The PDK used here is ASAP7 with modified .lib files: the timing, capacitance and power values were changed, while the .lef, .gds and wire RC files are unchanged. All results below are for the modified .lib, and differ from what the original PDK gives.

**config.mk**
```make
export PLATFORM = asap7
export DESIGN_NAME = ma_window_scheduler
export DESIGN_NICKNAME = d
export VERILOG_FILES = /design/src/rtl/ma_window_scheduler.sv
export SDC_FILE = /design/constraint.sdc
export NUM_CORES = 1
export LEC_CHECK = 0
export BC_NLDM_LIB_FILES = /design/modified/asap7sc7p5t_AO_RVT_FF_nldm_211120.lib /design/modified/asap7sc7p5t_INVBUF_RVT_FF_nldm_220122.lib /design/modified/asap7sc7p5t_OA_RVT_FF_nldm_211120.lib /design/modified/asap7sc7p5t_SIMPLE_RVT_FF_nldm_211120.lib /design/modified/asap7sc7p5t_SEQ_RVT_FF_nldm_220123.lib
export BUFFER_PORTS_ARGS = -buffer_cell BUFx2_ASAP7_75t_R
export CORE_ASPECT_RATIO = 1.5
export CORE_MARGIN = 1
export CORE_UTILIZATION = 57
export CORNER = BC
export DETAILED_ROUTE_END_ITERATION = 6
export MAX_ROUTING_LAYER = M5
export PLACE_DENSITY = 0.77
export SETUP_SLACK_MARGIN = 5.0
export SLEW_MARGIN = 20
export SYNTH_ARGS = -nofsm -noshare
export SYNTH_HDL_FRONTEND = slang
export SYNTH_SLANG_ARGS = --single-unit
```
**constraint.sdc**
```tcl
# times in ps, capacitances in fF
create_clock -name clock -period 400 [get_ports clock]
set_input_delay 40 -clock clock [delete_from_list [all_inputs] [get_ports clock]]
set_output_delay 40 -clock clock [all_outputs]
set_load 0.5 [all_outputs]
```
**src/rtl/ma_window_scheduler.sv**
```systemverilog
// Window scheduler for the pipelined multiply-adder tree: walks output positions row-major,
// tracks the tree latency with a tag shift register and buffers sums in a credit-guarded FIFO.
module ma_window_scheduler #(
    parameter int IMG_W       = 8,
    parameter int IMG_H       = 8,
    parameter int KERNEL_SIZE = 3,
    parameter int MA_LATENCY  = 5,
    parameter int SUM_W       = 32,
    parameter int FIFO_DEPTH  = 8,
    localparam int OUT_W = IMG_W - KERNEL_SIZE + 1,
    localparam int OUT_H = IMG_H - KERNEL_SIZE + 1,
    localparam int ROW_W = (OUT_H > 1) ? $clog2(OUT_H) : 1,
    localparam int COL_W = (OUT_W > 1) ? $clog2(OUT_W) : 1
) (
    input  logic             clock,
    input  logic             reset,
    input  logic             start,
    output logic             busy,
    output logic             done,
    output logic             win_issue,
    output logic [ROW_W-1:0] win_row,
    output logic [COL_W-1:0] win_col,
    input  logic [SUM_W-1:0] ma_sum,
    output logic [SUM_W-1:0] res_data,
    output logic [ROW_W-1:0] res_row,
    output logic [COL_W-1:0] res_col,
    output logic             res_last,
    output logic             res_valid,
    input  logic             res_ready
);

    localparam int PTR_W = (FIFO_DEPTH > 1) ? $clog2(FIFO_DEPTH) : 1;
    localparam int CNT_W = $clog2(FIFO_DEPTH + 1);

    typedef enum logic [1:0] {
        IDLE,
        ISSUE,
        DRAIN,
        DONE
    } state_t;

    typedef struct packed {
        logic             valid;
        logic [ROW_W-1:0] row;
        logic [COL_W-1:0] col;
        logic             last;
    } tag_t;

    typedef struct packed {
        logic [SUM_W-1:0] sum;
        logic [ROW_W-1:0] row;
        logic [COL_W-1:0] col;
        logic             last;
    } entry_t;

    state_t           state_q, state_d;
    logic [ROW_W-1:0] row_q;
    logic [COL_W-1:0] col_q;
    logic [CNT_W-1:0] credits_q;
    logic [CNT_W-1:0] fifo_count_q;
    logic [PTR_W-1:0] wr_ptr_q, rd_ptr_q;
    tag_t             sr_q [MA_LATENCY];
    entry_t           mem_q [FIFO_DEPTH];
    entry_t           head;

    logic issue;
    logic pop;
    logic fifo_wr;
    logic fifo_full;
    logic at_last_pos;
    logic sr_busy;

    assign res_valid   = (fifo_count_q != '0);
    assign pop         = res_valid && res_ready;
    assign fifo_wr     = sr_q[MA_LATENCY-1].valid;
    assign fifo_full   = (fifo_count_q == CNT_W'(FIFO_DEPTH));
    assign at_last_pos = (row_q == ROW_W'(OUT_H - 1)) && (col_q == COL_W'(OUT_W - 1));

    assign win_issue = issue;
    assign win_row   = row_q;
    assign win_col   = col_q;

    always_comb begin
        sr_busy = 1'b0;
        for (int unsigned i = 0; i < MA_LATENCY; i++) begin
            sr_busy = sr_busy | sr_q[i].valid;
        end
    end

    always_ff @(posedge clock or negedge reset) begin
        if (!reset) begin
            state_q <= IDLE;
        end else begin
            state_q <= state_d;
        end
    end

    // A pop may free the credit an issue needs in the same cycle, so issue depends on res_ready.
    always_comb begin
        state_d = state_q;
        issue   = 1'b0;
        busy    = 1'b0;
        done    = 1'b0;
        case (state_q)
            IDLE: begin
                if (start) begin
                    state_d = ISSUE;
                end
            end
            ISSUE: begin
                busy = 1'b1;
                if ((credits_q != '0) || pop) begin
                    issue = 1'b1;
                    if (at_last_pos) begin
                        state_d = DRAIN;
                    end
                end
            end
            DRAIN: begin
                busy = 1'b1;
                // Finish as the final entry leaves, so done follows the last pop by one cycle.
                if (!sr_busy && ((fifo_count_q == '0) || ((fifo_count_q == CNT_W'(1)) && pop))) begin
                    state_d = DONE;
                end
            end
            DONE: begin
                done    = 1'b1;
                state_d = IDLE;
            end
            default: state_d = IDLE;
        endcase
    end

    always_ff @(posedge clock or negedge reset) begin
        if (!reset) begin
            row_q <= '0;
            col_q <= '0;
        end else if (state_q == IDLE && start) begin
            row_q <= '0;
            col_q <= '0;
        end else if (issue) begin
            if (col_q == COL_W'(OUT_W - 1)) begin
                col_q <= '0;
                row_q <= at_last_pos ? '0 : row_q + 1'b1;
            end else begin
                col_q <= col_q + 1'b1;
            end
        end
    end

    always_ff @(posedge clock or negedge reset) begin
        if (!reset) begin
            credits_q <= CNT_W'(FIFO_DEPTH);
        end else begin
            case ({issue, pop})
                2'b10:   credits_q <= credits_q - 1'b1;
                2'b01:   credits_q <= credits_q + 1'b1;
                default: credits_q <= credits_q;
            endcase
        end
    end

    always_ff @(posedge clock or negedge reset) begin
        if (!reset) begin
            for (int unsigned i = 0; i < MA_LATENCY; i++) begin
                sr_q[i] <= '0;
            end
        end else begin
            sr_q[0].valid <= issue;
            sr_q[0].row   <= row_q;
            sr_q[0].col   <= col_q;
            sr_q[0].last  <= at_last_pos;
            for (int unsigned i = 1; i < MA_LATENCY; i++) begin
                sr_q[i] <= sr_q[i-1];
            end
        end
    end

    always_ff @(posedge clock or negedge reset) begin
        if (!reset) begin
            wr_ptr_q     <= '0;
            rd_ptr_q     <= '0;
            fifo_count_q <= '0;
        end else begin
            if (fifo_wr) begin
                wr_ptr_q <= wr_ptr_q + 1'b1;
            end
            if (pop) begin
                rd_ptr_q <= rd_ptr_q + 1'b1;
            end
            case ({fifo_wr, pop})
                2'b10:   fifo_count_q <= fifo_count_q + 1'b1;
                2'b01:   fifo_count_q <= fifo_count_q - 1'b1;
                default: fifo_count_q <= fifo_count_q;
            endcase
        end
    end

    always_ff @(posedge clock) begin
        if (fifo_wr) begin
            mem_q[wr_ptr_q].sum  <= ma_sum;
            mem_q[wr_ptr_q].row  <= sr_q[MA_LATENCY-1].row;
            mem_q[wr_ptr_q].col  <= sr_q[MA_LATENCY-1].col;
            mem_q[wr_ptr_q].last <= sr_q[MA_LATENCY-1].last;
        end
    end

    // Storage is not reset; gating by res_valid keeps outputs at zero while empty.
    assign head     = mem_q[rd_ptr_q];
    assign res_data = res_valid ? head.sum  : '0;
    assign res_row  = res_valid ? head.row  : '0;
    assign res_col  = res_valid ? head.col  : '0;
    assign res_last = res_valid ? head.last : 1'b0;

    fifo_no_overflow : assert property (@(posedge clock) disable iff (!reset)
        !(fifo_wr && fifo_full && !pop));

endmodule

```
**asap7_excerpts/config.mk**
```make
# Excerpt of asap7/config.mk
# The design's config.mk overrides what is set with ?=.
export DONT_USE_CELLS          = *x1p*_ASAP7* *xp*_ASAP7*
export DONT_USE_CELLS          += SDF* ICG*
export IO_PLACER_H             ?= M4
export IO_PLACER_V             ?= M5
export MIN_ROUTING_LAYER       ?= M2
export MIN_CLK_ROUTING_LAYER   ?= M4
export MAX_ROUTING_LAYER       ?= M7
```
**asap7_excerpts/tech.lef**
```lef
# Excerpt of asap7/lef/asap7_tech_1x_201209.lef
LAYER M1
  TYPE ROUTING ;
  DIRECTION VERTICAL ;
  PITCH 0.036 ;
  WIDTH 0.018 ;
END M1
LAYER M2
  TYPE ROUTING ;
  DIRECTION HORIZONTAL ;
  WIDTH 0.018 ;
  PITCH 0.045 0.036 ;
END M2
LAYER M3
  TYPE ROUTING ;
  DIRECTION VERTICAL ;
  PITCH 0.036 ;
  WIDTH 0.018 ;
END M3
LAYER M4
  TYPE ROUTING ;
  DIRECTION HORIZONTAL ;
  PITCH 0.048 ;
  WIDTH 0.024 ;
END M4
LAYER M5
  TYPE ROUTING ;
  DIRECTION VERTICAL ;
  PITCH 0.048 ;
  WIDTH 0.024 ;
END M5
LAYER M6
  TYPE ROUTING ;
  DIRECTION HORIZONTAL ;
  PITCH 0.064 ;
  WIDTH 0.032 ;
END M6
LAYER M7
  TYPE ROUTING ;
  DIRECTION VERTICAL ;
  PITCH 0.064 ;
  WIDTH 0.032 ;
  TYPE ROUTING ;
  DIRECTION VERTICAL ;
END M7
# Excerpt of asap7/lef/asap7sc7p5t_28_R_1x_220121a.lef
SITE asap7sc7p5t
  CLASS CORE ;
  SIZE 0.054 BY 0.270 ;
END asap7sc7p5t
```
**asap7_excerpts/setRC.tcl**
```tcl
# Excerpt of asap7/setRC.tcl
# kohm/um and fF/um, for estimates until the routed wires are extracted.
set_layer_rc -layer M2 -resistance 4.62311E-02 -capacitance 1.84542E-01
set_layer_rc -layer M3 -resistance 3.63251E-02 -capacitance 1.53955E-01
set_layer_rc -layer M4 -resistance 2.03083E-02 -capacitance 1.89434E-01
set_layer_rc -layer M5 -resistance 1.93005E-02 -capacitance 1.71593E-01
set_layer_rc -layer M6 -resistance 1.18619E-02 -capacitance 1.76146E-01
set_layer_rc -layer M7 -resistance 1.25311E-02 -capacitance 1.47030E-01
set_wire_rc -signal -resistance 3.23151E-02 -capacitance 1.73323E-01
set_wire_rc -clock -resistance 5.13971E-02 -capacitance 1.44549E-01
```
**asap7_excerpts/modified/cells.lib**
```liberty
/* modified .lib (not the original values) */
/* An excerpt, not the whole library; the values are the modified ones that the flow read. Cells:
   for some kinds of gate, the type with the most instances after synthesis (run 1). Some cells of
   the worst setup path after synthesis (run 1) are included. Delay tables are given for some arcs
   of that path, cut to the rows and columns near its slews and loads. Of an arc's conditions, only
   those that set its delay on the path are kept. The other tables are samples, cut to their first
   index points. All files have the units and conditions of the first. Other cells, attributes and
   tables are omitted. */
/* /design/modified/asap7sc7p5t_AO_RVT_FF_nldm_211120.lib (modified) */
library (asap7sc7p5t_AO_RVT_FF_nldm_211120) {
  delay_model : table_lookup;
  capacitive_load_unit (1,ff);
  leakage_power_unit : "1pW";
  time_unit : "1ps";
  voltage_unit : "1V";
  nom_voltage : 0.77;
  lu_table_template (delay_template_7x7_x1) {
    variable_1 : input_net_transition;
    variable_2 : total_output_net_capacitance;
  }
  power_lut_template (power_template_7x7_x1) {
    variable_1 : input_transition_time;
    variable_2 : total_output_net_capacitance;
  }
  cell (AO21x1_ASAP7_75t_R) {
    area : 0.08748;
    leakage_power () {
      value : 76.274;
    }
    pin (Y) {
      direction : output;
      function : "(A1 * A2) + (B)";
      internal_power () {
        related_pin : "B";
        when : "(!A1 * !A2)";
        rise_power (power_template_7x7_x1) {
          index_1 ("5, 10");
          index_2 ("0.72, 1.44, 2.88");
          values ( \
            "0.113352, 0.118685, 0.12331", \
            "0.10791, 0.112298, 0.117084" \
          );
        }
      }
    }
    pin (A1) {
      direction : input;
      capacitance : 0.77501;
      rise_capacitance : 0.77501;
      fall_capacitance : 0.764496;
    }
    pin (A2) {
      direction : input;
      capacitance : 0.792716;
      rise_capacitance : 0.792716;
      fall_capacitance : 0.792501;
    }
    pin (B) {
      direction : input;
      capacitance : 0.793079;
      rise_capacitance : 0.783523;
      fall_capacitance : 0.793079;
    }
  }
  cell (AO22x1_ASAP7_75t_R) {
    area : 0.13122;
    pin (Y) {
      direction : output;
      function : "(A1 * A2) + (B1 * B2)";
      timing () {
        related_pin : "B1";
        timing_sense : positive_unate;
        timing_type : combinational;
        when : "(!A1 * A2 * B2)";
        cell_fall (delay_template_7x7_x1) {
          index_1 ("20, 40");
          index_2 ("0.72, 1.44");
          values ( \
            "25.8324, 28.5244", \
            "31.815, 34.5957" \
          );
        }
      }
    }
    pin (A1) {
      direction : input;
      capacitance : 0.518901;
      rise_capacitance : 0.518901;
      fall_capacitance : 0.518609;
    }
    pin (A2) {
      direction : input;
      capacitance : 0.563866;
      rise_capacitance : 0.556944;
      fall_capacitance : 0.563866;
    }
    pin (B1) {
      direction : input;
      capacitance : 0.549357;
      rise_capacitance : 0.549357;
      fall_capacitance : 0.542868;
    }
    pin (B2) {
      direction : input;
      capacitance : 0.582661;
      rise_capacitance : 0.582661;
      fall_capacitance : 0.58194;
    }
  }
}
/* /design/modified/asap7sc7p5t_INVBUF_RVT_FF_nldm_220122.lib (modified) */
library (asap7sc7p5t_INVBUF_RVT_FF_nldm_211120) {
  lu_table_template (delay_template_7x7_x1) {
    variable_1 : input_net_transition;
    variable_2 : total_output_net_capacitance;
  }
  cell (BUFx2_ASAP7_75t_R) {
    area : 0.0729;
    leakage_power () {
      value : 71.3225;
    }
    pin (Y) {
      direction : output;
      function : "A";
      timing () {
        related_pin : "A";
        timing_sense : positive_unate;
        timing_type : combinational;
        cell_rise (delay_template_7x7_x1) {
          index_1 ("5, 10, 20");
          index_2 ("1.44, 2.88");
          values ( \
            "19.7628, 23.3245", \
            "22.1375, 25.6901", \
            "26.3459, 29.8763" \
          );
        }
      }
    }
    pin (A) {
      direction : input;
      capacitance : 0.732843;
      rise_capacitance : 0.732843;
      fall_capacitance : 0.732417;
    }
  }
  cell (INVx1_ASAP7_75t_R) {
    area : 0.04374;
    leakage_power () {
      value : 33.5947;
    }
    pin (Y) {
      direction : output;
      function : "!A";
      timing () {
        related_pin : "A";
        timing_sense : negative_unate;
        timing_type : combinational;
        cell_rise (delay_template_7x7_x1) {
          index_1 ("5, 10, 20");
          index_2 ("0.72, 1.44");
          values ( \
            "8.18542, 11.2978", \
            "10.5148, 13.9481", \
            "13.8113, 18.3718" \
          );
        }
      }
    }
    pin (A) {
      direction : input;
      capacitance : 0.683716;
      rise_capacitance : 0.683678;
      fall_capacitance : 0.683716;
    }
  }
}
/* /design/modified/asap7sc7p5t_OA_RVT_FF_nldm_211120.lib (modified) */
library (asap7sc7p5t_OA_RVT_FF_nldm_211120) {
  lu_table_template (delay_template_7x7_x1) {
    variable_1 : input_net_transition;
    variable_2 : total_output_net_capacitance;
  }
  power_lut_template (power_template_7x7_x1) {
    variable_1 : input_transition_time;
    variable_2 : total_output_net_capacitance;
  }
  cell (OA211x2_ASAP7_75t_R) {
    area : 0.11664;
    leakage_power () {
      value : 115.364;
    }
    pin (Y) {
      direction : output;
      function : "(A1 * B * C) + (A2 * B * C)";
      timing () {
        related_pin : "A1";
        timing_sense : positive_unate;
        timing_type : combinational;
        cell_rise (delay_template_7x7_x1) {
          index_1 ("5, 10, 20");
          index_2 ("1.44, 2.88");
          values ( \
            "32.3295, 37.1466", \
            "34.7004, 39.3577", \
            "39.2652, 44.0356" \
          );
        }
      }
      internal_power () {
        related_pin : "C";
        when : "(!A1 * A2 * B)";
        rise_power (power_template_7x7_x1) {
          index_1 ("5, 10, 20");
          index_2 ("1.44, 2.88, 5.76");
          values ( \
            "0.14996, 0.15388, 0.159914", \
            "0.148569, 0.152357, 0.158443", \
            "0.146843, 0.150043, 0.151909" \
          );
        }
      }
    }
    pin (A1) {
      direction : input;
      capacitance : 0.541166;
      rise_capacitance : 0.536639;
      fall_capacitance : 0.541166;
    }
    pin (A2) {
      direction : input;
      capacitance : 0.570419;
      rise_capacitance : 0.570067;
      fall_capacitance : 0.570419;
    }
    pin (B) {
      direction : input;
      capacitance : 0.437017;
      rise_capacitance : 0.437017;
      fall_capacitance : 0.430291;
    }
    pin (C) {
      direction : input;
      capacitance : 0.447261;
      rise_capacitance : 0.447261;
      fall_capacitance : 0.439142;
    }
  }
}
/* /design/modified/asap7sc7p5t_SIMPLE_RVT_FF_nldm_211120.lib (modified) */
library (asap7sc7p5t_SIMPLE_RVT_FF_nldm_250407) {
  lu_table_template (delay_template_7x7) {
    variable_1 : input_net_transition;
    variable_2 : total_output_net_capacitance;
  }
  cell (AND2x2_ASAP7_75t_R) {
    area : 0.08748;
    cell_leakage_power : 99.6146;
    leakage_power () {
      value : 99.6146;
    }
    pin (Y) {
      direction : output;
      function : "(A * B)";
    }
    pin (A) {
      direction : input;
      capacitance : 0.610769;
      rise_capacitance : 0.610769;
      fall_capacitance : 0.598575;
    }
    pin (B) {
      direction : input;
      capacitance : 0.623172;
      rise_capacitance : 0.62223;
      fall_capacitance : 0.623172;
    }
  }
  cell (AND4x2_ASAP7_75t_R) {
    area : 0.11664;
    pin (Y) {
      direction : output;
      function : "(A * B * C * D)";
      timing () {
        related_pin : "B";
        timing_sense : positive_unate;
        timing_type : combinational;
        cell_rise (delay_template_7x7) {
          index_1 ("40, 80");
          index_2 ("2.88, 5.76");
          values ( \
            "61.4553, 70.8657", \
            "71.3696, 80.896" \
          );
        }
      }
    }
    pin (A) {
      direction : input;
      capacitance : 0.709396;
      rise_capacitance : 0.708229;
      fall_capacitance : 0.709396;
    }
    pin (B) {
      direction : input;
      capacitance : 0.662733;
      rise_capacitance : 0.662733;
      fall_capacitance : 0.650933;
    }
    pin (C) {
      direction : input;
      capacitance : 0.660276;
      rise_capacitance : 0.660276;
      fall_capacitance : 0.648094;
    }
    pin (D) {
      direction : input;
      capacitance : 0.679426;
      rise_capacitance : 0.679426;
      fall_capacitance : 0.666221;
    }
  }
  cell (FAx1_ASAP7_75t_R) {
    area : 0.20412;
    cell_leakage_power : 110.527;
    leakage_power () {
      value : 110.527;
    }
    pin (CON) {
      direction : output;
      function : "(!A * !B) + (!A * !CI) + (!B * !CI)";
      timing () {
        related_pin : "CI";
        timing_sense : negative_unate;
        timing_type : combinational;
        when : "(!A * B)";
        cell_rise (delay_template_7x7) {
          index_1 ("20, 40, 80");
          index_2 ("1.44, 2.88, 5.76");
          values ( \
            "28.8706, 38.9469, 58.7964", \
            "36.6532, 47.3287, 67.1875", \
            "47.589, 61.406, 84.2032" \
          );
        }
      }
    }
    pin (SN) {
      direction : output;
      function : "(A * B * !CI) + (A * !B * CI) + (!A * B * CI) + (!A * !B * !CI)";
    }
    pin (A) {
      direction : input;
      capacitance : 2.63583;
      rise_capacitance : 2.63583;
      fall_capacitance : 2.63341;
    }
    pin (B) {
      direction : input;
      capacitance : 2.89215;
      rise_capacitance : 2.88794;
      fall_capacitance : 2.89215;
    }
    pin (CI) {
      direction : input;
      capacitance : 2.13016;
      rise_capacitance : 2.12726;
      fall_capacitance : 2.13016;
    }
  }
  cell (NAND2x1_ASAP7_75t_R) {
    area : 0.08748;
    cell_leakage_power : 66.4507;
    leakage_power () {
      value : 66.4507;
    }
    pin (Y) {
      direction : output;
      function : "(!A) + (!B)";
      timing () {
        related_pin : "A";
        timing_sense : negative_unate;
        timing_type : combinational;
        cell_rise (delay_template_7x7) {
          index_1 ("5, 10");
          index_2 ("0.72, 1.44, 2.88");
          values ( \
            "12.4855, 15.7091, 21.9754", \
            "15.1243, 18.3672, 24.6761" \
          );
        }
      }
    }
    pin (A) {
      direction : input;
      capacitance : 1.42425;
      rise_capacitance : 1.42425;
      fall_capacitance : 1.37981;
    }
    pin (B) {
      direction : input;
      capacitance : 1.42633;
      rise_capacitance : 1.4242;
      fall_capacitance : 1.42633;
    }
  }
  cell (NOR2x1_ASAP7_75t_R) {
    area : 0.08748;
    cell_leakage_power : 71.5617;
    leakage_power () {
      value : 71.5617;
    }
    pin (Y) {
      direction : output;
      function : "(!A * !B)";
      timing () {
        related_pin : "A";
        timing_sense : negative_unate;
        timing_type : combinational;
        cell_fall (delay_template_7x7) {
          index_1 ("40, 80");
          index_2 ("0.72, 1.44");
          values ( \
            "22.733, 27.663", \
            "29.6215, 35.955" \
          );
        }
      }
    }
    pin (A) {
      direction : input;
      capacitance : 1.14391;
      rise_capacitance : 1.10539;
      fall_capacitance : 1.14391;
    }
    pin (B) {
      direction : input;
      capacitance : 1.1594;
      rise_capacitance : 1.1594;
      fall_capacitance : 1.15734;
    }
  }
  cell (OR2x6_ASAP7_75t_R) {
    area : 0.17496;
    pin (Y) {
      direction : output;
      function : "(A) + (B)";
      timing () {
        related_pin : "B";
        timing_sense : positive_unate;
        timing_type : combinational;
        cell_rise (delay_template_7x7) {
          index_1 ("20, 40");
          index_2 ("2.88, 5.76");
          values ( \
            "23.2952, 25.4724", \
            "28.8745, 31.1184" \
          );
        }
      }
    }
    pin (A) {
      direction : input;
      capacitance : 1.5025;
      rise_capacitance : 1.5025;
      fall_capacitance : 1.50127;
    }
    pin (B) {
      direction : input;
      capacitance : 1.49608;
      rise_capacitance : 1.46255;
      fall_capacitance : 1.49608;
    }
  }
  cell (OR3x1_ASAP7_75t_R) {
    area : 0.08748;
    cell_leakage_power : 56.0612;
    leakage_power () {
      value : 56.0612;
    }
    pin (Y) {
      direction : output;
      function : "(A) + (B) + (C)";
    }
    pin (A) {
      direction : input;
      capacitance : 0.882488;
      rise_capacitance : 0.882488;
      fall_capacitance : 0.88083;
    }
    pin (B) {
      direction : input;
      capacitance : 0.827802;
      rise_capacitance : 0.811971;
      fall_capacitance : 0.827802;
    }
    pin (C) {
      direction : input;
      capacitance : 0.872462;
      rise_capacitance : 0.85477;
      fall_capacitance : 0.872462;
    }
  }
  cell (TIEHIx1_ASAP7_75t_R) {
    area : 0.04374;
    cell_leakage_power : 1.13295;
    leakage_power () {
      value : 1.13295;
    }
    pin (H) {
      direction : output;
      function : "1";
    }
  }
  cell (XNOR2x2_ASAP7_75t_R) {
    area : 0.16038;
    pin (Y) {
      direction : output;
      function : "(A * B) + (!A * !B)";
      timing () {
        related_pin : "B";
        timing_sense : non_unate;
        timing_type : combinational;
        cell_rise (delay_template_7x7) {
          index_1 ("5, 10, 20");
          index_2 ("1.44, 2.88");
          values ( \
            "35.4907, 39.4686", \
            "38.059, 42.0247", \
            "42.669, 46.6322" \
          );
        }
      }
    }
    pin (A) {
      direction : input;
      capacitance : 1.0606;
      rise_capacitance : 1.05431;
      fall_capacitance : 1.0606;
    }
    pin (B) {
      direction : input;
      capacitance : 0.994053;
      rise_capacitance : 0.994053;
      fall_capacitance : 0.899853;
    }
  }
  cell (XOR2x2_ASAP7_75t_R) {
    area : 0.16038;
    cell_leakage_power : 173.492;
    leakage_power () {
      value : 173.492;
    }
    pin (Y) {
      direction : output;
      function : "(A * !B) + (!A * B)";
    }
    pin (A) {
      direction : input;
      capacitance : 0.975909;
      rise_capacitance : 0.900345;
      fall_capacitance : 0.975909;
    }
    pin (B) {
      direction : input;
      capacitance : 1.06011;
      rise_capacitance : 1.06011;
      fall_capacitance : 1.0537;
    }
  }
}
/* /design/modified/asap7sc7p5t_SEQ_RVT_FF_nldm_220123.lib (modified) */
library (asap7sc7p5t_SEQ_RVT_FF_nldm_220123) {
  lu_table_template (delay_template_7x7) {
    variable_1 : input_net_transition;
    variable_2 : total_output_net_capacitance;
  }
  power_lut_template (passive_power_template_7x1) {
    variable_1 : input_transition_time;
  }
  cell (DFFASRHQNx1_ASAP7_75t_R) {
    area : 0.37908;
    pin (QN) {
      direction : output;
      function : "IQN";
      timing () {
        related_pin : "CLK";
        timing_sense : non_unate;
        timing_type : rising_edge;
        cell_rise (delay_template_7x7) {
          index_1 ("5, 10, 20");
          index_2 ("5.76, 11.52, 23.04");
          values ( \
            "54.8637, 70.9975, 101.165", \
            "56.3592, 72.5292, 102.632", \
            "59.0157, 75.1796, 105.283" \
          );
        }
      }
    }
    pin (CLK) {
      direction : input;
      capacitance : 0.654098;
      rise_capacitance : 0.654098;
      fall_capacitance : 0.653845;
    }
    pin (D) {
      direction : input;
      capacitance : 0.810458;
      rise_capacitance : 0.810458;
      fall_capacitance : 0.806664;
    }
    pin (RESETN) {
      direction : input;
      capacitance : 1.04378;
      rise_capacitance : 1.04378;
      fall_capacitance : 1.04039;
    }
    pin (SETN) {
      direction : input;
      capacitance : 1.5138;
      rise_capacitance : 1.51074;
      fall_capacitance : 1.5138;
    }
    ff (IQN,IQNN) {
      clear : "!SETN";
      clocked_on : "CLK";
      next_state : "!D";
      preset : "!RESETN";
    }
  }
  cell (DFFHQNx1_ASAP7_75t_R) {
    area : 0.2916;
    leakage_power () {
      value : 213.991;
    }
    pin (QN) {
      direction : output;
      function : "IQN";
    }
    pin (CLK) {
      direction : input;
      capacitance : 0.678613;
      rise_capacitance : 0.672684;
      fall_capacitance : 0.678613;
      internal_power () {
        when : "(!D * !QN)";
        fall_power (passive_power_template_7x1) {
          index_1 ("5, 10, 20");
          values ( \
            "0.729938, 0.724046, 0.718802" \
          );
        }
      }
    }
    pin (D) {
      direction : input;
      capacitance : 0.807755;
      rise_capacitance : 0.807755;
      fall_capacitance : 0.805033;
    }
    ff (IQN,IQNN) {
      clocked_on : "CLK";
      next_state : "!D";
    }
  }
}
```
Results with the modified .lib:
# Yosys cells after proc, flatten, opt, wreduce, memory -nomap -nowiden
# Memories as Yosys holds them, arrays and structs flattened.
# Index checks and enable logic that the tools add are counted.
word_totals:
  output_inout_bits: 49
  inputBits: 36
  ramBits: 312
  word_cells: 97
  mem_count: 1
  regBits: 62
classes:
  n_mux: 24
  addsub: 8
  n_reduce_logical: 19
  n_eq_ne: 14
  bitwise_logic: 4
memory_table:
  columns: ["name", "depth", "word_bits", "read_ports", "rd_clocked_by_memory_dff", "write_ports", "line_no", "rtl"]
  rows:
  - ["mem_q", 8, 39, 1, 0, 1, "63", "entry_t mem_q [FIFO_DEPTH];"]
op_table:
  columns: ["operator", "count"]
  rows:
  - ["$mux 32", 1]
  - ["$mux 3", 9]
  - ["$pmux 4 s2", 2]
  - ["$add 3x1->3 const B", 4]
  - ["$add 4x1->4 const B", 2]
  - ["$eq 2x2->1 const B", 4]
  - ["$mux 2", 4]
  - ["$ne 2x2->1 const B", 4]
  - ["$pmux 2 s4", 1]
  - ["$reduce_bool 2->1", 4]
  - ["$reduce_bool 4->1", 2]
  - ["$sub 4x1->4 const B", 2]
  - ["$mux 1", 7]
  - ["$eq 2x1->1 const B", 3]
  - ["$eq 3x3->1 const B", 2]
  - ["$logic_and 1x1->1", 5]
  - ["$eq 4x1->1 const B", 1]
  - ["$logic_not 4->1", 1]
  - ["$or 1x1->1", 4]
  - ["$reduce_and 4->1", 1]
  - ["$logic_not 2->1", 1]
  - ["$logic_or 1x1->1", 2]
  - ["$reduce_and 2->1", 1]
  - ["$reduce_or 2->1", 1]
  - ["$logic_not 1->1", 1]

# Logic depth before layout (Yosys ltp)
# Gate-level depths: netlist (run 1).
depth:
  word_depth: 8
  ltp_mapped: 7
  mapped_depth_nobuf: 7

# Worst setup path after synthesis (run 1)
# Ideal clock, no wire load.
synth_path:
  path_kind: "register to register"
  start: "register fifo_count_q[0]"
  end: "register credits_q[2]"
  required_ps: 385.1
  path_slack_ps: 91.0
  path_buffers: 0
  period_less_slack_ps: 309.0
  path_stages_with_launch: 8
  setup_ps: 14.9
  arrival_time_ps: 294.1
  path_cell_list: "DFFASRHQNx1 AND4x2 OR2x6 NOR2x2 FAx1 NOR2x1 AO22x1 XNOR2x2"
synth_via:
  elab_chain_len: 7
  elab_cells_between_ends: 9
  cone_classes: "eq/ne (2); mux (3); reduce/logical (4)"
synth_rtl:
  columns: ["element", "line_no", "rtl"]
  rows:
  - ["start: declaration", "60", "logic [CNT_W-1:0] fifo_count_q;"]
  - ["start signal: assignment", "192", "2'b10: fifo_count_q <= fifo_count_q + 1'b1;"]
  - ["start signal: assignment", "193", "2'b01: fifo_count_q <= fifo_count_q - 1'b1;"]
  - ["start signal: assignment", "194", "default: fifo_count_q <= fifo_count_q;"]
  - ["$reduce_bool 4->1 *", "73", "assign res_valid = (fifo_count_q != '0);"]
  - ["$logic_and 1x1->1 *", "74", "assign pop = res_valid && res_ready;"]
  - ["$logic_or 1x1->1", "112", "if ((credits_q != '0) || pop) begin"]
  - ["$mux 1", "112", null]
  - ["$mux 1", "104", "case (state_q)"]
  - ["$eq 2x1->1 / $eq 2x2->1 (equally long branches)", "155", "case ({issue, pop})"]
  - ["$pmux 4 s2 / $reduce_bool 2->1 (equally long branches)", null, null]
  - ["end signal: assignment", "156", "2'b10: credits_q <= credits_q - 1'b1;"]
  - ["end signal: assignment", "157", "2'b01: credits_q <= credits_q + 1'b1;"]
  - ["end signal: assignment", "158", "default: credits_q <= credits_q;"]
  - ["end: declaration", "59", "logic [CNT_W-1:0] credits_q;"]
# Mark *: on every way between the ends. The rest lies on a longest branch, timed or not.
# A chain may end at the register's enable or synchronous reset.

# Worst setup path in the final report (run 1)
layout_path:
  start: "register rd_ptr_q[0]"
  end: "output port res_col[1]"
layout_via:
  elab_chain_len: 2
layout_rtl:
  columns: ["element", "line_no", "rtl"]
  rows:
  - ["start: declaration", "61", "logic [PTR_W-1:0] wr_ptr_q, rd_ptr_q;"]
  - ["start signal: assignment", "189", "rd_ptr_q <= rd_ptr_q + 1'b1;"]
  - ["$mem_v2 8x39", null, null]
  - ["$mux 3", "212", "assign res_col = res_valid ? head.col : '0;"]
  - ["end: declaration", "26", "output logic [COL_W-1:0] res_col,"]
# No other way between the ends.

# Cells and area after synthesis (run 1), for the excerpt's cell types
synth_cells_by_type:
  columns: ["cell_type", "count", "area_um2"]
  rows:
  - ["DFFHQNx1", 312, 90.979]
  - ["AO21x1", 266, 23.270]
  - ["INVx1", 204, 8.923]
  - ["NAND2x1", 186, 16.271]
  - ["OA211x2", 158, 18.429]
  - ["NOR2x1", 141, 12.335]
  - ["AND2x2", 128, 11.197]
  - ["BUFx2", 96, 6.998]
  - ["OR3x1", 81, 7.086]
  - ["DFFASRHQNx1", 62, 23.503]
  - ["XOR2x2", 6, 0.962]
  - ["XNOR2x2", 5, 0.802]
  - ["FAx1", 1, 0.204]
  - ["OR2x6", 1, 0.175]
  - ["AO22x1", 1, 0.131]
  - ["AND4x2", 1, 0.117]
  - ["TIEHIx1", 1, 0.044]
  - ["types not in the excerpt (24)", 231, 23.999]
  - ["all cells", 1881, 245.425]

# Worst setup path after synthesis (run 1), arc by arc
# Ideal clock, no wire load.
synth_path_start:
  path_kind: "register to register"
  launch_clock_arrival_ps: 0.0
synth_arcs:
  columns: ["cell_type", "pins", "edge_in_out", "input_transition_ps", "output_load_fF", "arc_delay_ps"]
  rows:
  - ["DFFASRHQNx1", "CLK -> QN", "rise -> rise", 0.0, 6.15, 54.5]
  - ["AND4x2", "B -> Y", "rise -> rise", 45.1, 2.98, 63.0]
  - ["OR2x6", "B -> Y", "rise -> rise", 30.5, 5.64, 28.3]
  - ["NOR2x2", "B -> Y", "rise -> fall", 12.6, 5.87, 22.4]
  - ["FAx1", "CI -> CON", "fall -> rise", 37.3, 1.62, 36.9]
  - ["NOR2x1", "A -> Y", "rise -> fall", 53.6, 0.54, 23.7]
  - ["AO22x1", "B1 -> Y", "fall -> fall", 25.9, 0.90, 28.3]
  - ["XNOR2x2", "B -> Y", "fall -> rise", 11.2, 0.81, 36.9]
synth_path_end:
  arrival_time_ps: 294.1
  required_ps: 385.1
  path_slack_ps: 91.0

Results with the modified .lib:
==> impl_metrics.json, run 1 <==
{
  "wl_per_cell_microns": 2.34,
  "drc_errors": 0,
  "drtIter0Drc": 458,
  "cp-end-kind": "output port",
  "crit_path_top_delay_cell": "DFFASRHQNx1",
  "ff2ff_path_depth": 6,
  "violations": "setup timing",
  "post-route-util": 0.653,
  "grt_first_pass_wirelength_mm": 8.23,
  "place_hpwl_mm": 3.09,
  "dieArea_sq_um": 519,
  "worstPathRequired_ps": 360,
  "crit_arrival_ps": 422,
  "grt.total_usage": 0.158,
  "path_class": "reg -> out",
  "async_flop_share": 0.166,
  "period_share": 1.16,
  "gp_congestion": 0.609,
  "finClkSkew_ps": 11.4,
  "io_buffer_count": 84,
  "final_common_cell": "DFFHQNx1",
  "worstHoldPathType": "in -> reg",
  "slowest_delay_ps": 52,
  "p_per_area_mw_per_mm2": 27900,
  "clkLatencyLatePin_ps": 116,
  "cts_sinks": 374,
  "drv_slew": 0,
  "initial_core_util": 0.578,
  "rows": 93,
  "cts_root_buf": "BUFx8",
  "setup_viol": 39,
  "cts_max_path_buffers": 3,
  "switchingPower_mw": 3.13,
  "layout_common_cells": "312 x DFFHQNx1, 266 x AO21x1, 203 x INVx1",
  "p_sw_frac": 0.405,
  "min_path_cells": 5,
  "synth_ff_type": "DFFHQNx1",
  "cts_tree": "done",
  "ys_seq_area_frac": 0.466,
  "max_freq_ghz": 2.16,
  "grt-ovfl-total": 0,
  "via_count": 17100,
  "setup_ws_ps": -62.4,
  "io_pins": 85,
  "synth.distinct_cells": 41,
  "relSlewSlack": 0.276,
  "path_common_cell": "OA211x2",
  "nets": 2136,
  "period_needed_ps": 462,
  "p_int_mw": 4.59,
  "p_comb_frac": 0.485,
  "start_kind": "register",
  "syn_to_final_growth_pct": 13.0,
  "grt_start_max_net_pins": 63,
  "fill_cells": 2131,
  "yosysWarnings": 1,
  "core_area_sq_um": 424,
  "r2r-start": "fifo_wr",
  "vias_per_cell": 7.44,
  "tightest_slew_ps": 232,
  "die_h_microns": 27.4,
  "antenna_cells": 0,
  "rsz0062_at_grt": "yes",
  "rrSetupSlack_ps": 50,
  "grt_pass1_vias": 15900,
  "dr.pass1.iters": 4,
  "status": "finished, violations left",
  "seq_power_share": 0.405,
  "synth_area_sq_um": 245,
  "syn_area_per_cell_sq_um": 0.130,
  "crit_fanout": 6,
  "p_leak_nw": 190,
  "die_x_microns": 18.9,
  "place_area_sq_um": 254,
  "ys_seq_elements": 374,
  "ant_nets": 0,
  "stdcell_area_sq_um": 277,
  "clkTransAtPathRegs_ps": 28,
  "fin_hold_ws_ps": 4.99,
  "htree_levels": 1,
  "syn_inst": 1881,
  "crit_chain": "BUFx4f -> BUFx6f -> BUFx12f -> NAND2x1 -> OA211x2 -> OR3x1 -> OA211x2 -> BUFx3",
  "maxCapViolCount": 0,
  "r2r-end": "mem_q[0][16]",
  "clkPwrFrac": 0.110,
  "irDropWorstVdd_mv": 9.00,
  "drt_wl_total_mm": 5.37,
  "power_mw": 7.72,
  "cts_buffers": 17,
  "hold_violations": 0,
  "min_to": "credits_q[1]",
  "worstHoldStart": "res_ready",
  "drive_gt1_frac": 0.333
}
## how the worst max path moves through the flow
stage	from	endpoint	slack (ps)	cells after the start
6_report	rd_ptr_q[0]	res_col[1]	-62	8
3_3_place_gp	rd_ptr_q[1]	res_data[26]	32	6
4_1_cts	rd_ptr_q[0]	res_data[19]	-61	8
2_1_floorplan	fifo_count_q[0]	credits_q[2]	91	7
3_5_place_dp	rd_ptr_q[1]	res_data[26]	31	6
5_1_grt	rd_ptr_q[0]	res_data[20]	-74	8
## power by group through the flow
stage | clock, mW | combinational, mW | sequential, mW
global route | 0.882 | 3.90 | 3.17
floorplan | 0 | 2.93 | 3.10
CTS | 0.847 | 3.63 | 3.12
finish | 0.846 | 3.74 | 3.13
detailed placement | 0 | 3.37 | 3.18
global placement | 0 | 3.33 | 3.17
## through the flow
stage	cells	setup WS, ps	TNS (ps)
global route	2295	-73.6	-2502
global placement	2123	31.9	0
floorplan	1942	91.0	0
detailed placement	2123	30.7	0
finish	2295	-62.4	-2020
CTS	2282	-60.8	-2018
## what timing repair did
action	4_1_cts	5_1_grt
gates resized for setup	93	32
endpoints found under the hold margin	300	0
gates cloned	13	6
hold buffers	102	0
endpoints found under the setup margin	41	40
pin swaps	17	21
setup buffers	15	8
## cells in the mapped netlist (14+ instances only)
master	number	area share
AND2x2	128	0.046
AND3x1	68	0.024
AO21x1	266	0.095
AOI21x1	32	0.015
BUFx2	96	0.029
BUFx3	24	0.0086
BUFx6f	14	0.0083
DFFASRHQNx1	62	0.096
DFFHQNx1	312	0.37
INVx1	204	0.036
NAND2x1	186	0.066
NOR2x1	141	0.050
OA211x2	158	0.075
OA21x2	36	0.015
OR3x1	81	0.029
## kinds of logic (layout without fill, tap and decap cells)
| family | after synthesis | count (layout) | synth area share |
|---|---|---|---|
| AO/OA/AOI/OAI | 508 | 508 | 0.208 |
| adder cells (fa/ha/maj) | 1 | 1 | 0.000832 |
| XOR/XNOR | 11 | 11 | 0.00719 |
| buffers and inverters | 352 | 519 | 0.0883 |
| flip-flops | 374 | 374 | 0.466 |
| AND/OR/NAND/NOR | 634 | 634 | 0.229 |
| other | 1 | 62 | 0.000178 |
## registers in the layout (all words and copies together) (netlist names)
name,cells
win_row,3
sr_q,39
mem_q,312
win_col,3
wr_ptr_q,3
fifo_count_q,4
fifo_wr,1
rd_ptr_q,3
state_q,2
credits_q,4
## area by class of cell
type	instances	area, sq um	area share
well taps	186	5.42	0.0196
clock buffers	19	5.22	0.0188
multi-input cells	1154	111	0.400
clock inverters	10	1.08	0.00389
flip-flops and latches	374	114	0.413
tie cells	62	2.71	0.00978
repair buffers	280	27.8	0.100
repair inverters	2	0.175	0.000631
inverters	208	9.33	0.0337
## per-layer routing
metal | part of all wire | routed length, microns | global-route usage | up-vias
M4 | 0.092 | 495 | 0.0139 | 99
M1 | - | - | - | 6527
M5 | 0.024 | 129 | 0.0222 | 0
M7 | 0 | 0 | - | -
M2 | 0.34 | 1820 | 0.265 | 9418
M6 | 0 | 0 | - | 0
M3 | 0.54 | 2920 | 0.281 | 1026
## critical path: cells and delay by family (launching register included)
family | cells | cell delay [ps]
flops | 1 | 52
buf+inv | 4 | 121
compound gates | 2 | 95
simple gates | 2 | 35
No activity file was read; power rests on OpenSTA's default activity.
==> run 2, diff against run 1 <==
CTS_BUF_LIST = BUFx4_ASAP7_75t_R   (was unset)
Results with the modified .lib:
==> run 2 against run 1 <==
- setup slack lost 18 ps
- the flow still finishes with violations (setup timing)
- cell count is 4.4% higher
- global-route usage is 0.20 points higher
- largest cell class unchanged
- register-to-register slack worse by 13 ps
==> impl_metrics.json, run 2 (same netlist as run 1, synthesis figures left out) <==
{
  "wl_m4_microns": 521,
  "crit_fanout": 6,
  "wl_m2_mm": 1.78,
  "worstHoldPathType": "in -> reg",
  "period_needed_ps": 480,
  "period_share": 1.20,
  "relSlewSlack": 0.265,
  "drv_slew": 0,
  "setup_viol": 39,
  "drtIter0Drc": 512,
  "maxCapViolCount": 0,
  "cts_tree": "done",
  "fill_cells": 2156,
  "reg_top3": "mem_q x312, sr_q x39",
  "largest_register_ffs": 312,
  "p_per_area_mw_per_mm2": 27600,
  "cts_buffers": 56,
  "worstPathRequired_ps": 360,
  "fin_hold_ws_ps": 7.12,
  "htree_levels": 2,
  "die_x_microns": 18.9,
  "io_buffer_count": 84,
  "status": "finished, violations left",
  "rrSetupSlack_ps": 36,
  "ff2ff_path_depth": 9,
  "wl_m3_mm": 2.88,
  "stdcell_count": 2395,
  "gp_congestion": 0.609,
  "grt_first_pass_wirelength_mm": 8.35,
  "dr.pass1.iters": 6,
  "top_register": "mem_q",
  "core_area_sq_um": 424,
  "initial_core_util": 0.578,
  "r2r-end": "credits_q[2]",
  "rows": 93,
  "finClkSkew_ps": 10.3,
  "start_kind": "register",
  "nets": 2207,
  "grt-ovfl-total": 0,
  "place_hpwl_mm": 3.09,
  "r2r-start": "fifo_count_q[3]",
  "crit_arrival_ps": 440,
  "drt_wl_total_mm": 5.32,
  "stdcell_area_sq_um": 280,
  "path_class": "reg -> out",
  "post-route-util": 0.660,
  "grt.total_usage": 0.160,
  "placed_cells": 2123,
  "violations": "setup timing",
  "setup_ws_ps": -80.3,
  "wl_per_cell_microns": 2.22,
  "cts_root_buf": "BUFx4",
  "via_count": 17400,
  "min_path_cells": 5,
  "dieArea_sq_um": 519,
  "grt_pass1_vias": 16500,
  "hold_violations": 0,
  "finalSetupTns_ps": -2656,
  "cts_max_path_buffers": 3,
  "p_leak_nw": 190,
  "layout_common_cells": "312 x DFFHQNx1, 266 x AO21x1, 229 x INVx1",
  "drive_gt1_frac": 0.347,
  "place_area_sq_um": 254,
  "syn_to_final_growth_pct": 14.2,
  "multiInputGateArea_sq_um": 110,
  "max_freq_ghz": 2.08,
  "cp-end-kind": "output port",
  "final_common_cell": "DFFHQNx1",
  "rsz0062_at_grt": "yes",
  "die_h_microns": 27.4,
  "ant_nets": 0,
  "grt_start_max_net_pins": 63,
  "cts_sinks": 374,
  "vias_per_cell": 7.25,
  "clkLatencyLatePin_ps": 130,
  "irDropWorstVdd_mv": 8.94,
  "min_to": "mem_q[7][13]",
  "worstHoldStart": "ma_sum[6]",
  "clkTransAtPathRegs_ps": 27,
  "ff_latch_area_sq_um": 114,
  "drc_errors": 0,
  "io_pins": 85,
  "antenna_cells": 0,
  "tightest_slew_ps": 235
}
-- run 2: repair_timing --
item                       CTS  global route
hold buffers               138             0
hold endpoints to repair   303             0
resized for setup           89            17
cloned                      13             2
setup endpoints to repair   41            41
setup buffers               17             6
pin swaps                   11            18
-- run 2: how the worst max path moves through the flow --
stage	slack, ps	startpoint	end	cells past startpoint
after global placement	32	rd_ptr_q[1]	res_data[26]	6
after global routing	-93	rd_ptr_q[0]	res_col[1]	8
after CTS	-75	rd_ptr_q[0]	res_col[1]	8
after floorplan	91	fifo_count_q[0]	credits_q[2]	7
final	-80	rd_ptr_q[0]	res_col[1]	8
after detailed placement	31	rd_ptr_q[1]	res_data[26]	6
-- run 2: stage by stage --
step                      setup WS (ps)  power [mW]
after floorplan                    91.0        6.03
after global placement             31.9        6.51
after detailed placement           30.7        6.55
after CTS                         -75.5        7.66
after global routing              -93.4        7.98
final                             -80.3        7.73
-- run 2: cell type report --
type | count | area share
clock inverters | 37 | 0.00630
repair buffers | 313 | 0.107
inverters | 208 | 0.0334
clock buffers | 60 | 0.0219
repair inverters | 1 | 0.000312
tie cells | 62 | 0.00968
multi-input cells | 1154 | 0.394
flip-flops and latches | 374 | 0.409
well taps | 186 | 0.0194
-- run 2: worst max-delay path, stage by stage (launching register included) --
cell and delay (ps):
DFFASRHQNx1 52, BUFx4f 39, BUFx6f 32, BUFx12f 23, NAND2x1 10, OA211x2 45
OR3x1 25, OA211x2 50, BUFx3 27
-- run 2: power by group --
part           internal, mW  switching [mW]
Clock                 0.249           0.605
Combinational          1.74            2.02
Sequential             2.61           0.509
-- run 2: routing by layer --
layer / up-vias / part of all wire / GRT usage
M4: 144 / 0.098 / 0.0224
M2: 9508 / 0.33 / 0.262
M6: 0 / 0 / -
M1: 6698 / - / -
M3: 1022 / 0.54 / 0.281
M5: 0 / 0.025 / 0.0251
M7: - / 0 / -
==> run 3, diff against run 2 <==
ABC_AREA = 1   (was unset)
Results with the modified .lib:
==> run 3 against run 2 <==
- the flow still finishes with violations (setup timing)
- first-iteration DRC count decreased by 39%
- setup slack improved by 12 ps
- clock-buffer cell count increased by 2
- combinational power about the same
- die area decreased by 0.52%
- cell count decreased by 1.6%
- critical path depth unchanged
- largest power group unchanged
- critical path type unchanged
- clock power decreased by 0.7%
- via count decreased by 4.9%
- sequential power about the same
- largest cell class unchanged
- clock skew increased by 0.37 ps
- highest routed layer unchanged
- synthesized area decreased by 0.57%
==> impl_metrics.json, run 3 <==
{
  "pre_cts_ws_ps": 53.0,
  "period_share": 1.17,
  "yosysWarnings": 1,
  "ys_seq_area_frac": 0.469,
  "cts_tree": "done",
  "synth.distinct_cells": 30,
  "gp_congestion": 0.593,
  "clkTransAtPathRegs_ps": 27,
  "drive_gt1_frac": 0.320,
  "worstHoldStart": "ma_sum[23]",
  "antenna_cells": 0,
  "dieArea_sq_um": 517,
  "grt_start_max_net_pins": 47,
  "synth_top_cell_by_area": "DFFHQNx1",
  "place_hpwl_mm": 2.85,
  "path_common_cell": "AO21x1",
  "cts_max_path_buffers": 3,
  "ys_seq_elements": 374,
  "io_buffer_count": 84,
  "syn_to_final_growth_pct": 13.8,
  "p_int_mw": 4.53,
  "grt-ovfl-total": 0,
  "status": "finished, violations left",
  "fill_cells": 2165,
  "switchingPower_mw": 3.25,
  "drt_wl_total_mm": 4.88,
  "worstPathRequired_ps": 360,
  "crit_chain": "BUFx3 -> INVx3 -> BUFx12f -> AO21x1 -> OA21x2 -> AO21x1 -> AOI21x1 -> BUFx2",
  "finClkSkew_ps": 10.7,
  "grt_pass1_vias": 16000,
  "wl_m2_mm": 1.72,
  "top_register": "mem_q",
  "rsz0062_at_grt": "yes",
  "worstHoldPathType": "in -> reg",
  "initial_core_util": 0.577,
  "synth_most_common_cell": "AO21x1",
  "netlist.area_leader.share": 0.373,
  "multiInputGateArea_sq_um": 112,
  "stdcell_count": 2356,
  "period_needed_ps": 469,
  "seq_power_share": 0.404,
  "core_area_sq_um": 423,
  "start_kind": "register",
  "setup_viol": 39,
  "ant_nets": 0,
  "setup_ws_ps": -68.8,
  "drtIter0Drc": 310,
  "p_comb_frac": 0.487,
  "violations": "setup timing",
  "syn_inst": 1839,
  "crit_fanout": 46,
  "nets": 2167,
  "grt.total_usage": 0.148,
  "die_h_microns": 27.3,
  "yosys-top-cells-count": "363 x AO21x1, 312 x DFFHQNx1, 286 x NAND2x1, 272 x OA21x2, 162 x INVx1",
  "async_flop_share": 0.166,
  "wl_m4_microns": 432,
  "dr.pass1.iters": 4,
  "drv_slew": 0,
  "syn_area_per_cell_sq_um": 0.133,
  "largest_register_ffs": 312,
  "p_leak_nw": 173,
  "ff2ff_path_depth": 7,
  "synth_area_sq_um": 244,
  "reg_top3": "mem_q x312, sr_q x39",
  "die_x_microns": 18.9,
  "crit_arrival_ps": 429,
  "io_pins": 85,
  "cts_buffers": 56,
  "path_class": "reg -> out",
  "maxCapViolCount": 0,
  "finalSetupTns_ps": -1845,
  "crit_path_top_delay_cell": "DFFASRHQNx1",
  "tightest_slew_ps": 166,
  "r2r-start": "fifo_wr",
  "cp-end-kind": "output port",
  "wl_per_cell_microns": 2.07,
  "max_freq_ghz": 2.13,
  "rows": 93,
  "placed_cells": 2091,
  "slowest_delay_ps": 54,
  "synth_ff_type": "DFFHQNx1",
  "relSlewSlack": 0.480,
  "cts_root_buf": "BUFx4",
  "p_sw_frac": 0.418,
  "layout_common_cells": "363 x AO21x1, 312 x DFFHQNx1, 278 x NAND2x1",
  "wl_m3_mm": 2.60,
  "vias_per_cell": 7.01,
  "rrSetupSlack_ps": 42,
  "drc_errors": 0,
  "final_common_cell": "AO21x1",
  "via_count": 16500,
  "p_per_area_mw_per_mm2": 28000,
  "crit_end": "res_data[31]",
  "grt_first_pass_wirelength_mm": 7.74,
  "r2r-end": "mem_q[6][19]",
  "cts_sinks": 374,
  "htree_levels": 2,
  "clkPwrFrac": 0.109,
  "cp-startpoint": "rd_ptr_q[0]",
  "hold_violations": 0,
  "synthTopCellsByArea": "DFFHQNx1 37%, AO21x1 13%, OA21x2 11%, NAND2x1 10%, DFFASRHQNx1 9.6%",
  "ff_latch_area_sq_um": 114,
  "irDropWorstVdd_mv": 9.00,
  "clkLatencyLatePin_ps": 130
}
## run 3: cell count changes in the layout (fill, tap and decap cells not counted), moves of 19 or more
cell | before | now
OA21x2 | 36 | 272
OA211x2 | 158 | 0
AND2x2 | 128 | 6
NAND2x1 | 175 | 278
AO21x1 | 266 | 363
OR3x1 | 80 | 2
AND3x1 | 62 | 4
NOR2x1 | 141 | 95
OAI21x1 | 6 | 43
INVx1 | 229 | 193
AOI21x1 | 32 | 51
## run 3: repair_timing
action | in CTS | in global routing
hold endpoints to repair | 301 | 11
setup endpoints to repair | 40 | 39
setup buffers | 14 | 3
hold buffers | 137 | 1
pin swaps | 12 | 7
gates resized for setup | 70 | 20
gates cloned | 6 | 4
## run 3: power by group through the flow
stage	registers (mW)	logic, mW	clock network, mW
final	3.14	3.79	0.849
after global routing	3.18	3.96	0.899
after floorplan	3.13	3.03	0
after detailed placement	3.21	3.49	0
after global placement	3.20	3.46	0
after CTS	3.14	3.72	0.855
## run 3: cells by family (layout without fill, tap and decap cells)
| kind of cell | count (synthesis) | after routing | synth area share |
|---|---|---|---|
| AO/OA/AOI/OAI | 733 | 733 | 0.292 |
| XOR/XNOR | 14 | 14 | 0.00920 |
| adder cells (fa/ha/maj) | 1 | 1 | 0.000836 |
| buffers and inverters | 296 | 566 | 0.0733 |
| flip-flops | 374 | 374 | 0.469 |
| other | 1 | 62 | 0.000179 |
| AND/OR/NAND/NOR | 420 | 420 | 0.156 |
## run 3: metrics by stage
stage	area (sq um)	power [mW]	hold WS [ps]	util
after floorplan	247	6.16	14.7	-
after CTS	276	7.71	6.91	0.651
final	278	7.78	11.8	0.656
after global placement	254	6.66	35.0	0.600
after global routing	278	8.04	7.96	0.656
after detailed placement	254	6.70	35.3	0.600
## run 3: worst min path at each step
stage	to	slack, ps	depth (start not counted)
after CTS	mem_q[7][19]	7	6
after global placement	sr_q[20]	35	1
final	mem_q[3][30]	12	6
after floorplan	credits_q[3]	15	0
after detailed placement	sr_q[25]	35	1
after global routing	mem_q[3][19]	8	6
## run 3: final cells by class
type,instances,share of cell area
inverters,170,0.0276
clock buffers,62,0.0228
flip-flops and latches,374,0.412
repair buffers,298,0.0981
well taps,186,0.0195
clock inverters,36,0.00588
tie cells,62,0.00977
multi-input cells,1168,0.404
## run 3: critical path, delay by kind of cell (launching register included)
| kind | cells | cell delay, ps |
|---|---|---|
| buf+inv | 4 | 99 |
| compound gates | 4 | 96 |
| flops | 1 | 54 |
## run 3: layer usage
layer,vias up,track usage,part of all wire
M1,6528,-,-
M2,9051,0.241,0.35
M3,826,0.261,0.53
M4,120,0.0204,0.089
M5,0,0.0247,0.027
M6,0,-,0
M7,-,-,0
